File: config.mk
export PLATFORM = asap7
export DESIGN_NAME = mmio_uart_responder
export DESIGN_NICKNAME = d
export VERILOG_FILES = /design/src/rtl/mmio_uart_pkg.sv /design/src/rtl/mmio_tx_fifo.sv /design/src/rtl/mmio_uart_responder.sv
export SDC_FILE = /design/constraint.sdc
export NUM_CORES = 1
export LEC_CHECK = 0
export BUFFER_PORTS_ARGS = -buffer_cell BUFx2_ASAP7_75t_R
export CAP_MARGIN = 5
export CELL_PAD_IN_SITES_DETAIL_PLACEMENT = 1
export CELL_PAD_IN_SITES_GLOBAL_PLACEMENT = 2
export CORE_ASPECT_RATIO = 1.25
export CORE_MARGIN = 1
export CORE_UTILIZATION = 39
export CORNER = BC
export CTS_CLUSTER_SIZE = 14
export DETAILED_ROUTE_END_ITERATION = 8
export PLACE_DENSITY = 0.86
export SETUP_SLACK_MARGIN = 20.0
export SYNTH_ARGS = -nofsm -noshare
export SYNTH_HDL_FRONTEND = slang
export SYNTH_SLANG_ARGS = --single-unit
File: constraint.sdc
# times in ps, capacitances in fF
create_clock -name clk -period 565 [get_ports clk]
set_input_delay 28.25 -clock clk [delete_from_list [all_inputs] [get_ports clk]]
set_output_delay 28.25 -clock clk [all_outputs]
set_load 10 [all_outputs]
File: src/rtl/mmio_uart_pkg.sv
// Shared definitions for the MMIO UART responder: register offsets, STATUS
// bit positions and the TX state encoding.
package mmio_uart_pkg;

    // Word offsets (Address[3:2]) inside the 16-byte register window
    localparam logic [1:0] OFF_PORT_OUT = 2'd0;
    localparam logic [1:0] OFF_PORT_IN  = 2'd1;
    localparam logic [1:0] OFF_TX_DATA  = 2'd2;
    localparam logic [1:0] OFF_STATUS   = 2'd3;

    // STATUS register bit positions
    localparam int unsigned STAT_TX_BUSY    = 0;
    localparam int unsigned STAT_FIFO_FULL  = 1;
    localparam int unsigned STAT_FIFO_EMPTY = 2;
    localparam int unsigned STAT_OVERFLOW   = 3;
    localparam int unsigned STAT_W          = 4;

    // UART transmitter states
    typedef enum logic [1:0] {
        IDLE  = 2'd0,
        START = 2'd1,
        DATA  = 2'd2,
        STOP  = 2'd3
    } tx_state_e;

endpackage

File: src/rtl/mmio_tx_fifo.sv
// Small synchronous FIFO feeding the UART transmitter.
// Ports: clk, rst_n (async, active-low); push/push_data write side (dropped
// when full); pop/pop_data read side (pop_data is the head entry, valid when
// not empty); full, empty and count describe the occupancy.
module mmio_tx_fifo #(
    parameter int unsigned DEPTH = 4,
    parameter int unsigned WIDTH = 8
) (
    input  logic                           clk,
    input  logic                           rst_n,
    input  logic                           push,
    input  logic [WIDTH-1:0]               push_data,
    input  logic                           pop,
    output logic [WIDTH-1:0]               pop_data,
    output logic                           full,
    output logic                           empty,
    output logic [$clog2(DEPTH+1)-1:0]     count
);

    localparam int unsigned PTR_W = $clog2(DEPTH);
    localparam int unsigned CNT_W = $clog2(DEPTH + 1);

    logic [WIDTH-1:0] mem [DEPTH];
    logic [PTR_W-1:0] rd_ptr;
    logic [PTR_W-1:0] wr_ptr;
    logic             push_ok;
    logic             pop_ok;

    // A push while full is dropped even if a pop frees a slot on the same edge
    assign push_ok  = push & ~full;
    assign pop_ok   = pop & ~empty;
    assign full     = (count == CNT_W'(DEPTH));
    assign empty    = (count == '0);
    assign pop_data = mem[rd_ptr];

    // Storage array, no reset needed
    always_ff @(posedge clk) begin
        if (push_ok) begin
            mem[wr_ptr] <= push_data;
        end
    end

    // Pointers wrap naturally because DEPTH is a power of two
    always_ff @(posedge clk or negedge rst_n) begin
        if (!rst_n) begin
            rd_ptr <= '0;
            wr_ptr <= '0;
            count  <= '0;
        end else begin
            if (push_ok) begin
                wr_ptr <= wr_ptr + PTR_W'(1);
            end
            if (pop_ok) begin
                rd_ptr <= rd_ptr + PTR_W'(1);
            end
            count <= count + CNT_W'(push_ok) - CNT_W'(pop_ok);
        end
    end

endmodule

File: src/rtl/mmio_uart_responder.sv
// Memory-mapped I/O responder on the data-memory bus: 32-bit output port,
// synchronized 8-bit input port and an 8N1 UART transmitter behind a TX FIFO.
// Ports: clk, reset (async, active-low); MemWrite/MemRead/Address/WriteData
// bus request; ReadData combinational read data (0 when not selected);
// PortIn external pins; PortOut registered output port; uart_tx serial line.
module mmio_uart_responder
    import mmio_uart_pkg::*;
#(
    parameter logic [31:0] IO_BASE      = 32'hFFFF_0000,
    parameter int unsigned CLKS_PER_BIT = 434,
    parameter int unsigned FIFO_DEPTH   = 4
) (
    input  logic        clk,
    input  logic        reset,
    input  logic        MemWrite,
    input  logic        MemRead,
    input  logic [31:0] Address,
    input  logic [31:0] WriteData,
    output logic [31:0] ReadData,
    input  logic [7:0]  PortIn,
    output logic [31:0] PortOut,
    output logic        uart_tx
);

    localparam int unsigned BAUD_W = $clog2(CLKS_PER_BIT);
    localparam int unsigned CNT_W  = $clog2(FIFO_DEPTH + 1);
    localparam logic [BAUD_W-1:0] BAUD_LAST = BAUD_W'(CLKS_PER_BIT - 1);

    logic              sel;
    logic [1:0]        offset;
    logic              wr_en;
    logic              push;
    logic              pop;
    logic [7:0]        fifo_head;
    logic              fifo_full;
    logic              fifo_empty;
    logic [CNT_W-1:0]  fifo_count;
    logic [7:0]        sync1;
    logic [7:0]        sync2;
    logic              overflow;
    tx_state_e         state;
    logic [BAUD_W-1:0] baud_cnt;
    logic [2:0]        bit_cnt;
    logic [7:0]        shift;
    logic              baud_last;
    logic [STAT_W-1:0] status;
    logic              unused_bits;

    // Byte lanes are ignored and the FIFO count is not exposed on the bus
    assign unused_bits = ^{Address[1:0], fifo_count};

    // Bus decode
    assign sel    = (Address[31:4] == IO_BASE[31:4]);
    assign offset = Address[3:2];
    assign wr_en  = MemWrite & sel;
    assign push   = wr_en & (offset == OFF_TX_DATA);

    assign baud_last = (baud_cnt == BAUD_LAST);

    // FIFO is drained when idle or on the last stop-bit cycle (back-to-back frames)
    assign pop = ~fifo_empty & ((state == IDLE) | ((state == STOP) & baud_last));

    always_comb begin
        status                  = '0;
        status[STAT_TX_BUSY]    = (state != IDLE);
        status[STAT_FIFO_FULL]  = fifo_full;
        status[STAT_FIFO_EMPTY] = fifo_empty;
        status[STAT_OVERFLOW]   = overflow;
    end

    // Same-cycle read mux, like the data RAM
    always_comb begin
        ReadData = 32'h0;
        if (MemRead && sel) begin
            case (offset)
                OFF_PORT_OUT: ReadData = PortOut;
                OFF_PORT_IN:  ReadData = {24'h0, sync2};
                OFF_TX_DATA:  ReadData = 32'h0;
                OFF_STATUS:   ReadData = {{(32 - STAT_W){1'b0}}, status};
                default:      ReadData = 32'h0;
            endcase
        end
    end

    // Output port, input synchronizer and sticky overflow flag
    always_ff @(posedge clk or negedge reset) begin
        if (!reset) begin
            PortOut  <= 32'h0;
            sync1    <= 8'h0;
            sync2    <= 8'h0;
            overflow <= 1'b0;
        end else begin
            sync1 <= PortIn;
            sync2 <= sync1;
            if (wr_en && (offset == OFF_PORT_OUT)) begin
                PortOut <= WriteData;
            end
            // A new overflow event wins over a simultaneous clear
            if (push && fifo_full) begin
                overflow <= 1'b1;
            end else if (wr_en && (offset == OFF_STATUS) && WriteData[STAT_OVERFLOW]) begin
                overflow <= 1'b0;
            end
        end
    end

    mmio_tx_fifo #(
        .DEPTH (FIFO_DEPTH),
        .WIDTH (8)
    ) u_tx_fifo (
        .clk       (clk),
        .rst_n     (reset),
        .push      (push),
        .push_data (WriteData[7:0]),
        .pop       (pop),
        .pop_data  (fifo_head),
        .full      (fifo_full),
        .empty     (fifo_empty),
        .count     (fifo_count)
    );

    // 8N1 transmitter; uart_tx is registered and updated with each state change
    always_ff @(posedge clk or negedge reset) begin
        if (!reset) begin
            state    <= IDLE;
            baud_cnt <= '0;
            bit_cnt  <= '0;
            shift    <= '0;
            uart_tx  <= 1'b1;
        end else begin
            case (state)
                IDLE: begin
                    uart_tx <= 1'b1;
                    if (!fifo_empty) begin
                        shift    <= fifo_head;
                        baud_cnt <= '0;
                        uart_tx  <= 1'b0;
                        state    <= START;
                    end
                end
                START: begin
                    if (baud_last) begin
                        baud_cnt <= '0;
                        bit_cnt  <= '0;
                        uart_tx  <= shift[0];
                        state    <= DATA;
                    end else begin
                        baud_cnt <= baud_cnt + BAUD_W'(1);
                    end
                end
                DATA: begin
                    if (baud_last) begin
                        baud_cnt <= '0;
                        if (bit_cnt == 3'd7) begin
                            uart_tx <= 1'b1;
                            state   <= STOP;
                        end else begin
                            bit_cnt <= bit_cnt + 3'd1;
                            shift   <= {1'b0, shift[7:1]};
                            uart_tx <= shift[1];
                        end
                    end else begin
                        baud_cnt <= baud_cnt + BAUD_W'(1);
                    end
                end
                STOP: begin
                    if (baud_last) begin
                        baud_cnt <= '0;
                        if (!fifo_empty) begin
                            shift   <= fifo_head;
                            uart_tx <= 1'b0;
                            state   <= START;
                        end else begin
                            state <= IDLE;
                        end
                    end else begin
                        baud_cnt <= baud_cnt + BAUD_W'(1);
                    end
                end
                default: begin
                    uart_tx <= 1'b1;
                    state   <= IDLE;
                end
            endcase
        end
    end

endmodule
==> Yosys cells after proc, flatten, opt, wreduce, memory -nomap -nowiden <==
Memory sizes are Yosys's and may differ from the RTL's.
Index checks and enable logic that the tools add are counted.
{ "totals": {"regBits": 79, "word_cells": 94, "out_inout_bits": 65, "mem_bits_rw": 32, "inputBits": 76, "n_memories": 1} }
{ "memory_table": {"columns": ["memory", "words", "width", "rd", "rd_clocked_by_memory_dff", "wr", "line", "source"], "rows": [
  ["u_tx_fifo.mem", 4, 8, 1, 0, 1, "mmio_tx_fifo.sv:23", "logic [WIDTH-1:0] mem [DEPTH];"]
]} }
{ "op_classes": {"n_reduce_logical": 17, "bitwise_logic": 9, "n_mux": 32, "n_addsub": 6, "n_eq_ne": 17} }
{ "ops": {"columns": ["op", "n"], "rows": [
  ["$pmux 32 s4", 1],
  ["$mux 32", 1],
  ["$mux 8", 4],
  ["$eq 28x28->1 const B", 1],
  ["$pmux 8 s3", 1],
  ["$mux 9", 2],
  ["$pmux 9 s2", 1],
  ["$ne 2x2->1 const B", 7],
  ["$reduce_and 4->1", 3],
  ["$mux 1", 11],
  ["$mux 2", 5],
  ["$add 9x1->9 const B", 1],
  ["$eq 9x9->1 const B", 1],
  ["$mux 3", 3],
  ["$eq 2x2->1 const B", 4],
  ["$pmux 2 s4", 1],
  ["$and 1x1->1", 6],
  ["$eq 3x3->1 const B", 2],
  ["$pmux 3 s2", 1],
  ["$reduce_bool 2->1", 3],
  ["$logic_and 1x1->1", 5],
  ["$reduce_and 5->1", 1],
  ["$add 2x1->2 const B", 2],
  ["$eq 2x1->1 const B", 2],
  ["10 further kinds", 12]
]} }

==> Longest topological paths before layout <==
Gate-level depths: netlist (run 1).
{ "depth": {"word_depth": 6, "depth_mapped": 9, "mapped_depth_nobuf": 8} }

==> Modules after synthesis <==
Synthesis (run 1) repeated with hierarchy kept, for this count alone.
{ "hier_totals": {"cells_unflattened": 622, "area_unflattened_um2": 85.468} }
{ "by_module_without_submodules": {"columns": ["mod", "seq_area_each_um2", "area_each_um2", "instances", "cells_each"], "rows": [
  ["mmio_uart_responder", 27.294, 57.270, 1, 409],
  ["mmio_tx_fifo", 11.985, 28.198, 1, 213]
]} }

==> Least setup slack after synthesis (run 1) <==
OpenSTA, ideal clock, no wires.
{ "synth_path": {"path_type": "register -> register", "start": "register baud_cnt[4]", "end": "register u_tx_fifo.count[2]", "required_ps": 550.3, "arrival_ps": 239.5, "slack_ps": 310.8, "stages_incl_launch_ff": 9, "setup_time_ps": 14.7, "path_cell_list": "DFFASRHQNx1 > OR2x2 > OR5x1 > OR4x1 > AO22x1 > AND2x2 > FAx1 > XNOR2x2 > XNOR2x2"} }
{ "synth_between": {"elab_chain_cells": 6} }
{ "synth_lines": {"columns": ["element", "line", "source"], "rows": [
  ["from (decl)", "mmio_uart_responder.sv:42", "logic [BAUD_W-1:0] baud_cnt;"],
  ["from (signal assigned)", "mmio_uart_responder.sv:148", "baud_cnt <= baud_cnt + BAUD_W'(1);"],
  ["from (signal assigned)", "mmio_uart_responder.sv:163", "baud_cnt <= baud_cnt + BAUD_W'(1);"],
  ["from (signal assigned)", "mmio_uart_responder.sv:177", "baud_cnt <= baud_cnt + BAUD_W'(1);"],
  ["$eq 9x9->1", "mmio_uart_responder.sv:58", "assign baud_last = (baud_cnt == BAUD_LAST);"],
  ["$and 1x1->1", "mmio_uart_responder.sv:61", "assign pop = ~fifo_empty & ((state == IDLE) | ((state == STOP) & baud_last));"],
  ["$or 1x1->1", "mmio_uart_responder.sv:61", null],
  ["$and 1x1->1", "mmio_uart_responder.sv:61", null],
  ["$and 1x1->1", "mmio_tx_fifo.sv:31", "assign pop_ok = pop & ~empty;"],
  ["$sub 3x1->3", "mmio_tx_fifo.sv:56", "count <= count + CNT_W'(push_ok) - CNT_W'(pop_ok);"],
  ["to (signal assigned)", "mmio_tx_fifo.sv:56", null],
  ["to (decl)", "mmio_tx_fifo.sv:17", "output logic [$clog2(DEPTH+1)-1:0] count"]
]} }
Every way passes these cells.
A chain may end at the register's enable or synchronous reset.

==> Worst setup path in the final report (run 1) <==
{ "layout_path": {"start": "input Address[30]", "end": "output ReadData[29]"} }
{ "layout_between": {"elab_chain_cells": 3} }
{ "layout_lines": {"columns": ["element", "line", "source"], "rows": [
  ["from (decl)", "mmio_uart_responder.sv:17", "input logic [31:0] Address,"],
  ["$eq 28x28->1", "mmio_uart_responder.sv:53", "assign sel = (Address[31:4] == IO_BASE[31:4]);"],
  ["$logic_and 1x1->1", "mmio_uart_responder.sv:74", "if (MemRead && sel) begin"],
  ["$mux 32", "mmio_uart_responder.sv:74", null],
  ["to (decl)", "mmio_uart_responder.sv:19", "output logic [31:0] ReadData,"]
]} }
Every way passes these cells.

==> results of run 1 <==
-- stage by stage --
step | setup WS, ps | hold WS (ps) | cells | area, µm² | total power [mW]
3_5_place_dp | 239.2 | 29.40 | 937 | 101.8 | 0.2628
6_report | 229.6 | 2.546 | 999 | 107.3 | 0.4600
4_1_cts | 238.9 | 0.06097 | 999 | 107.3 | 0.4613
5_1_grt | 219.4 | 0.1884 | 999 | 107.3 | 0.4719
2_1_floorplan | 310.8 | 2.458 | 712 | 91.34 | 0.2443
3_3_place_gp | 242.8 | 29.38 | 937 | 101.8 | 0.2625
-- power by group through the flow --
stage | combinational, mW | sequential (mW) | clock [mW]
2_1_floorplan | 0.0148 | 0.230 | 0
3_3_place_gp | 0.0328 | 0.230 | 0
3_5_place_dp | 0.0331 | 0.230 | 0
4_1_cts | 0.0401 | 0.222 | 0.199
5_1_grt | 0.0428 | 0.222 | 0.207
6_report | 0.0404 | 0.222 | 0.198
-- critical path: cells and delay by family --
kind | cells | cell delay [ps]
buffers and inverters | 4 | 85
and+or+nand+nor | 4 | 158
-- sequential cells by signal, indices dropped and copies added, names as in the netlist --
register and flops:
PortOut 32, sync1 8, uart_tx 1, u_tx_fifo.count 3
overflow 1, shift 8, u_tx_fifo.wr_ptr 2, u_tx_fifo.rd_ptr 2
bit_cnt 3, state 2, baud_cnt 9, sync2 8
u_tx_fifo.mem 32
-- timing repair --
action,CTS,global route
hold buffers,46,0
endpoints found under the setup margin,0,0
hold endpoints to repair,30,0
-- final cells by class --
class                   instances  area, µm²  area share [%]
repair buffers                187      13.68           12.74
inverters                     115      5.030           4.686
clock buffers                  12      1.823           1.698
clock inverters                 4     0.4082          0.3803
well taps                     122      3.558           3.314
multi-input cells             369      40.11           37.37
flip-flops and latches        111      39.28           36.59
tie cells                      79      3.455           3.219
-- layout by cell type, fill, tap and decap left out, types with 2 or more instances in the layout --
cell / synthesis / routed
AND2x2: 16 / 16
AND3x1: 9 / 9
AND4x1: 44 / 44
AND4x2: 5 / 5
AND5x1: 4 / 4
AO21x1: 26 / 26
AO21x2: 26 / 26
AO221x1: 2 / 2
AO22x1: 2 / 2
AO32x1: 4 / 4
AOI211x1: 7 / 7
AOI21x1: 5 / 5
BUFx12: 0 / 2
BUFx2: 28 / 184
BUFx3: 4 / 3
BUFx4: 0 / 9
DFFASRHQNx1: 79 / 79
DFFHQNx1: 32 / 32
INVx1: 115 / 115
INVx5: 0 / 4
NAND2x1: 26 / 26
NOR2x1: 16 / 16
NOR2x2: 21 / 21
OA211x2: 20 / 20
OA21x2: 36 / 36
OA22x2: 2 / 2
OAI21x1: 11 / 11
OR2x2: 7 / 7
OR3x1: 17 / 17
OR4x1: 10 / 10
OR5x1: 36 / 36
TIEHIx1: 1 / 79
XNOR2x2: 6 / 6
XOR2x2: 3 / 3
-- cell families after synthesis --
group                      share of synthesized area (%)
DFF                                                44.67
other                                            0.04974
xor gates and xnor gates                           1.840
adders and majority gates                         0.2321
AOI/OAI and AO/OA                                  17.71
buffers and inverters                              9.667
and+or+nand+nor                                    25.83
-- how the worst max path moves through the flow --
stage | from | endpoint | slack (ps) | cells after the start
detailed placement | Address[30] | ReadData[24] | 239 | 8
global placement | Address[30] | ReadData[30] | 243 | 8
floorplan | baud_cnt[4] | u_tx_fifo.count[2] | 311 | 8
finish | Address[30] | ReadData[29] | 230 | 8
CTS | Address[30] | ReadData[24] | 239 | 8
global route | Address[30] | ReadData[29] | 219 | 8
-- metal layers --
metal	part of all wire, %	vias up	global-route usage, %
M1	-	2604	-
M2	36	3906	19.05
M3	53	341	20.58
M4	6.8	88	2.171
M5	3.6	0	2.363
M6	0	0	0
M7	0	-	0
==> flow_summary.json, run 1 <==
{
  "path_clk_slew_ps": 25,
  "root_buffer": "BUFx4",
  "rsz0062_at_grt": "false",
  "routed-wl-m4_um": 149,
  "grt_pass1_wl_um": 3446,
  "rows": 61,
  "cp-start-kind": "input port",
  "via_per_inst": 6.946,
  "min_path_type": "input port to flip-flop",
  "yosysTopAreaCell": "DFFASRHQNx1",
  "yosysUniqueCellTypes": 42,
  "hp-start": "WriteData[6]",
  "whs_path_depth": 3,
  "n_fill_cell": 1551,
  "antenna-diode-count": 0,
  "wl_m2_um": 795,
  "die_x_um": 15.43,
  "synthArstFlopShare_pct": 71.17,
  "drt_wl_total_um": 2181,
  "route.detailed.drc": 0,
  "cts_setup_buffers": 0,
  "rr_worst_depth": 8,
  "track_usage_pct": 9.121,
  "fin_crit_sh_pct": 59.36,
  "synth.most_common_cell": "INVx1",
  "fin_crit_ps": 335.4,
  "setup_viol": 0,
  "cts_tree": "built",
  "clock_path_buffers": 2,
  "dr_total_vias": 6939,
  "max_freq_ghz": 2.982,
  "route.m3.wl_um": 1157,
  "initial_utilization_pct": 39.87,
  "hold_viol": 0,
  "crit_path_max_incr_delay_ps": 74,
  "cts_resized": 0,
  "htreeDepth": 3,
  "coreArea_um2": 220.6,
  "grt_overflow": 0,
  "cp.arrival_ps": 307,
  "pwr-share-seq_pct": 48.2,
  "ant_nets": 0,
  "reg2reg_to": "u_tx_fifo.count[2]",
  "fin_nets": 949,
  "portBuffers": 138,
  "grt_pass1_vias": 6898,
  "cts_buffers": 9,
  "crit_required_ps": 537,
  "grt_max_degree": 42,
  "drv_slew": 0,
  "drive_above_1_share_pct": 39.79,
  "yosys_register_bits": 111,
  "p_int_mw": 0.3299,
  "critPathKind": "input port to output pin",
  "critPathSlowestCell": "OR3x1",
  "netSwitchingPower_mw": 0.1301,
  "rr_startpoint": "state[0]",
  "synth_area_leaders": "DFFASRHQNx1 34%, DFFHQNx1 11%, INVx1 5.7%, AND4x1 5.1%, OR5x1 4.8%",
  "die_area_um2": 289.9,
  "drv_cap": 0,
  "whs_endpoint": "PortOut[6]",
  "first_pass_iters": 4,
  "path_cells": "BUFx2 -> INVx1 -> OR4x1 -> OR3x1 -> OR4x1 -> BUFx3 -> NOR2x2 -> BUFx2",
  "clock_latency_ps": 51,
  "cts_num_sinks": 111,
  "power_density_nw_per_um2": 4286,
  "setup_tns_ps": 0,
  "maxSlewHeadroom_pct": 39.26,
  "synth_area_um2": 87.93,
  "critPathCaptureType": "output pin",
  "dp.final_hpwl_um": 1552,
  "io-pin-count": 141,
  "avgSynthCellArea_um2": 0.1387,
  "die_h_um": 18.79,
  "run_status": "complete, no violations",
  "synth.top_cell.area_share_pct": 34.06,
  "p_sw_share_pct": 28.27,
  "gp_congestion": 0.5590,
  "skew_ps": 3.726,
  "reg2reg_slack_ps": 274,
  "wire_per_inst_um": 2.183,
  "leakagePower_nw": 59.29,
  "irDropWorstVdd_mv": 2.032,
  "crit_fanout": 35,
  "yosysWarningCount": 1,
  "post-route-util_pct": 48.66,
  "clkPwrFrac_pct": 43.0,
  "tightestPinTransition_ps": 194.4,
  "synth_cells": 634,
  "combPwrFrac_pct": 8.8,
  "yosysSeqAreaShare_pct": 44.67,
  "drt_iter0_drc": 147,
  "synth_ff_type": "DFFASRHQNx1",
  "synth.top_cells.by_count": "115 x INVx1, 79 x DFFASRHQNx1, 44 x AND4x1, 36 x OA21x2, 36 x OR5x1",
  "syn_to_final_growth_pct": 22.07
}
Note: power is estimated with default switching activity, not from simulation.
==> run 2, diff against run 1 <==
CORE_UTILIZATION = 33   (was 39)
PLACE_DENSITY = 0.78   (was 0.86)
clock period = 280 ps   (was 565 ps; I/O delays follow)
==> run 2 against run 1 <==
Worst setup slack worse by 200 ps. Utilization is 5.6 points lower. Non-clock buffer count is 74 higher. Sequential share of layout area is 1.9 points lower. Die area is 16% higher. Count of clock-buffer cells in the layout is 1 higher. Via count is 2.1% higher. First-iteration DRC count is 8.8% lower. Sequential power is 100% higher. Clock power is 81% higher. Cell count is 8.6% higher. Critical path depth stayed put.
==> flow_summary.json, run 2 (synthesized netlist as in run 1, its figures left out) <==
{
  "wire_per_inst_um": 2.170,
  "rsz0062_at_grt": "true",
  "setup_viol": 0,
  "tightestPinTransition_ps": 104.7,
  "cp.arrival_ps": 292,
  "rr_worst_depth": 8,
  "coreArea_um2": 262.8,
  "grt_pass1_vias": 7126,
  "top_regs": "PortOut x32, u_tx_fifo.mem x32, baud_cnt x9",
  "syn_to_final_growth_pct": 28.80,
  "dr_total_vias": 7088,
  "io-pin-count": 141,
  "route.detailed.drc": 0,
  "design_area_um2": 113.3,
  "fin_cells": 1085,
  "n_fill_cell": 1772,
  "hold_viol": 0,
  "drv_slew": 0,
  "critPathCaptureType": "flip-flop",
  "layout_common_cells": "239 x BUFx2, 115 x INVx1, 79 x DFFASRHQNx1, 79 x TIEHIx1, 44 x AND4x1",
  "ant_nets": 0,
  "use_m3_pct": 19.17,
  "die_x_um": 16.60,
  "final_common_cell": "BUFx2",
  "hp-start": "WriteData[2]",
  "via_per_inst": 6.533,
  "maxSlewHeadroom_pct": 67.27,
  "leakagePower_nw": 63.82,
  "die_h_um": 20.25,
  "drt_iter0_drc": 134,
  "first_pass_iters": 3,
  "reg2reg_slack_ps": 27,
  "min_path_type": "input port to flip-flop",
  "holdWs_ps": 1.355,
  "dp.final_hpwl_um": 1584,
  "grt-busiest-layer": "M3",
  "grt_overflow": 0,
  "cts_buffers": 9,
  "antenna-diode-count": 0,
  "place_area_um2": 103.6,
  "rr_startpoint": "baud_cnt[5]",
  "power_density_nw_per_um2": 7998,
  "drt_wl_total_um": 2354,
  "irDropWorstVdd_mv": 3.044,
  "die_area_um2": 336.2,
  "drive_above_1_share_pct": 44.58,
  "dp_cells": 965,
  "critPathKind": "flip-flop to flip-flop",
  "crit_required_ps": 320,
  "fin_nets": 1023,
  "crit_fanout": 3,
  "fin_crit_ps": 252.8,
  "root_buffer": "BUFx4",
  "cts_num_sinks": 111,
  "whs_path_depth": 4,
  "rows": 67,
  "clock_latency_ps": 52,
  "setup_tns_ps": 0,
  "gp_congestion": 0.5425,
  "max_freq_ghz": 3.956,
  "grt_use_m4_pct": 2.524,
  "cts_tree": "built",
  "grt_pass1_wl_um": 3650,
  "whs_endpoint": "PortOut[2]",
  "grtUsagem2_pct": 17.12,
  "path_clk_slew_ps": 25,
  "grt_max_degree": 34,
  "post-route-util_pct": 43.10,
  "reg2reg_to": "u_tx_fifo.count[2]",
  "clock_path_buffers": 2,
  "fin_crit_sh_pct": 90.27,
  "cp-start-kind": "flip-flop",
  "run_status": "complete, no violations",
  "initial_utilization_pct": 33.46,
  "drv_cap": 0,
  "skew_ps": 5.032,
  "track_usage_pct": 8.474,
  "htreeDepth": 3,
  "portBuffers": 138
}
run 2: cell count changes in the layout (fill, tap and decap cells not counted), moves of 2 or more:
cell    delta
BUFx2     +55
BUFx3     +19
INVx5      -4
BUFx12     -2
run 2: where the power goes:
group	internal (mW)	leakage, nW	switching [mW]	total [mW]
Combinational	0.0478	48.5	0.0522	0.100
Sequential	0.445	13.8	0.00177	0.447
Clock	0.154	1.52	0.205	0.359
Total	0.647	63.8	0.259	0.906
run 2: worst max path at each step:
| stage | start | to | slack (ps) | depth (start not counted) |
|---|---|---|---|---|
| after global placement | baud_cnt[5] | u_tx_fifo.count[2] | 22 | 8 |
| after global routing | baud_cnt[5] | u_tx_fifo.count[2] | 20 | 8 |
| after detailed placement | baud_cnt[5] | u_tx_fifo.count[2] | 21 | 8 |
| after floorplan | baud_cnt[4] | u_tx_fifo.count[2] | 26 | 8 |
| final | baud_cnt[5] | u_tx_fifo.count[2] | 27 | 8 |
| after CTS | baud_cnt[5] | u_tx_fifo.count[2] | 22 | 9 |
run 2: timing repair:
item | in CTS | in global routing
endpoints found under the setup margin | 1 | 2
hold endpoints to repair | 70 | 0
gates resized for setup | 0 | 1
setup buffers | 2 | 2
hold buffers | 100 | 0
run 2: per-stage QoR:
step,power [mW],setup WS [ps]
final,0.9059,27.25
after global routing,0.9332,19.71
after CTS,0.9094,22.41
after detailed placement,0.5315,21.30
after global placement,0.5311,21.80
after floorplan,0.4930,25.83
run 2: area by class of cell:
type / count / area, µm² / share of cell area [%]
inverters: 115 / 5.030 / 4.441
well taps: 134 / 3.907 / 3.450
tie cells: 79 / 3.455 / 3.051
flip-flops and latches: 111 / 39.28 / 34.68
multi-input cells: 369 / 40.28 / 35.57
clock inverters: 3 / 0.2187 / 0.1931
clock buffers: 13 / 1.662 / 1.468
repair buffers: 261 / 19.42 / 17.15
run 2: metal layers:
layer | vias to the layer above | routed length [µm]
M7 | - | 0
M3 | 311 | 1258
M4 | 86 | 152
M1 | 2751 | -
M2 | 3940 | 862
M6 | 0 | 0
M5 | 0 | 80
run 2: critical path, cell delays in order (launching register included):
cell and delay [ps]:
DFFASRHQNx1 49, OR2x2 22, OR5x1 38, OR4x1 27
AO22x1 22, AND2x2 18, FAx1 16, XNOR2x2 29
XNOR2x2 20
==> run 3, diff against run 2 <==
CORE_ASPECT_RATIO = 0.6   (was 1.25)
==> run 3 against run 2 <==
Worst setup slack better by 4.2 ps. Final area down 1.6%. Worst hold slack better by 3.2 ps. Non-clock buffer count down 2. Clock power down 12%.
==> flow_summary.json, run 3 (synthesized netlist as in run 1, its figures left out) <==
{
  "run_status": "complete, no violations",
  "coreArea_um2": 260.9,
  "whs_endpoint": "PortOut[10]",
  "power_mw": 0.8627,
  "cts_num_sinks": 111,
  "pwr-share-seq_pct": 51.8,
  "cp-start-kind": "flip-flop",
  "via_per_inst": 7.006,
  "critPathKind": "flip-flop to output pin",
  "syn_to_final_growth_pct": 26.73,
  "grt_pass1_wl_um": 3644,
  "wire_per_inst_um": 2.276,
  "io-pin-count": 141,
  "antenna-diode-count": 0,
  "clock_latency_ps": 54,
  "skew_ps": 4.443,
  "netSwitchingPower_mw": 0.2609,
  "cts_resized": 0,
  "critPathCaptureType": "output pin",
  "drive_above_1_share_pct": 44.36,
  "grt_overflow": 0,
  "cts_buffers": 9,
  "rsz0062_at_grt": "false",
  "post-route-util_pct": 42.71,
  "die_x_um": 23.07,
  "power_density_nw_per_um2": 7742,
  "root_buffer": "BUFx4",
  "fin_crit_ps": 248.6,
  "maxSlewHeadroom_pct": 66.94,
  "die_h_um": 14.64,
  "path_cells": "BUFx3 -> NAND2x1 -> OA211x2 -> AO21x1 -> AND2x2 -> BUFx2",
  "initial_utilization_pct": 33.70,
  "p_int_mw": 0.6017,
  "reg2reg_slack_ps": 32,
  "dr_total_vias": 7293,
  "cp.arrival_ps": 235,
  "grt_max_degree": 43,
  "fin_crit_sh_pct": 88.78,
  "crit_fanout": 10,
  "clkPwrFrac_pct": 36.6,
  "clock_path_buffers": 2,
  "track_usage_pct": 8.598,
  "hp-start": "WriteData[10]",
  "gp_congestion": 0.5588,
  "whs_path_depth": 5,
  "first_pass_iters": 4,
  "drt_wl_total_um": 2369,
  "htreeDepth": 3,
  "n_fill_cell": 1730,
  "ant_nets": 0,
  "min_path_type": "input port to flip-flop",
  "hold_viol": 0,
  "fin_nets": 1021,
  "drt_iter0_drc": 190,
  "crit_required_ps": 266,
  "crit_path_max_incr_delay_ps": 53,
  "path_clk_slew_ps": 23,
  "grt_pass1_vias": 6765,
  "portBuffers": 138,
  "setup_viol": 0,
  "dp.final_hpwl_um": 1667,
  "route.detailed.drc": 0,
  "reg2reg_to": "u_tx_fifo.count[2]",
  "p_sw_share_pct": 30.24,
  "die_area_um2": 337.9,
  "layout_common_cells": "238 x BUFx2, 115 x INVx1, 79 x DFFASRHQNx1, 79 x TIEHIx1, 44 x AND4x1",
  "rr_worst_depth": 8,
  "setup_tns_ps": 0,
  "combPwrFrac_pct": 11.6,
  "leakagePower_nw": 63.22,
  "top_regs": "PortOut x32, u_tx_fifo.mem x32, baud_cnt x9",
  "tightestPinTransition_ps": 105.8,
  "drv_slew": 0,
  "irDropWorstVdd_mv": 3.082,
  "critPathSlowestCell": "DFFASRHQNx1",
  "drv_cap": 0,
  "max_freq_ghz": 4.023,
  "rr_startpoint": "baud_cnt[0]",
  "rows": 46,
  "final_common_cell": "BUFx2",
  "cts_tree": "built"
}
run 3: area by class of cell:
type                    instances  area [µm²]  share of cell area (%)
clock buffers                  11       1.166                   1.047
well taps                      92       2.683                   2.407
flip-flops and latches        111       39.28                   35.25
repair buffers                259       19.32                   17.34
tie cells                      79       3.455                   3.101
clock inverters                 5      0.3937                  0.3533
multi-input cells             369       40.11                   35.99
inverters                     115       5.030                   4.514
run 3: routing by layer:
layer  GRT usage [%]  wire length (µm)  up-vias
M3             14.06               970      406
M2             22.84              1079     4027
M4             3.419               225      114
M6                 0                 0        0
M5             2.156                95        0
M1                 -                 -     2746
M7                 0                 0        -
run 3: worst max-delay path by stage:
stage,to,cells after the start,slack (ps),from
2_1_floorplan,u_tx_fifo.count[2],8,26,baud_cnt[4]
3_3_place_gp,u_tx_fifo.count[2],8,30,baud_cnt[2]
3_5_place_dp,u_tx_fifo.count[2],8,29,baud_cnt[2]
4_1_cts,u_tx_fifo.count[2],8,26,baud_cnt[2]
5_1_grt,ReadData[0],6,21,state[0]
6_report,ReadData[0],6,31,state[0]
run 3: what timing repair did:
item	CTS	global route
hold endpoints to repair	73	0
setup buffers	0	1
endpoints found under the setup margin	0	1
hold buffers	99	0
run 3: power by group through the flow:
stage          clock, mW  combinational, mW  sequential [mW]
2_1_floorplan          0             0.0297            0.463
4_1_cts            0.323             0.0991            0.447
6_report           0.315              0.100            0.447
3_3_place_gp           0             0.0683            0.463
3_5_place_dp           0             0.0685            0.463
5_1_grt            0.340              0.106            0.447
run 3: stage by stage:
step                setup slack (ps)  hold slack, ps  cells  instance area [µm²]
detailed placement             28.98           15.12    925                102.6
floorplan                      25.83          -11.79    712                91.34
global placement               29.53           15.13    925                102.6
CTS                            25.78         0.08299   1040                111.3
global route                   21.37          0.4653   1041                111.4
finish                         31.42           4.519   1041                111.4
run 3: critical path, delay by kind of cell (launching register included):
family                 cells  cell delay [ps]
flip-flops                 1               53
buffers and inverters      2               50
AND/OR/NAND/NOR            2               40
AO/OA/AOI/OAI              2               38
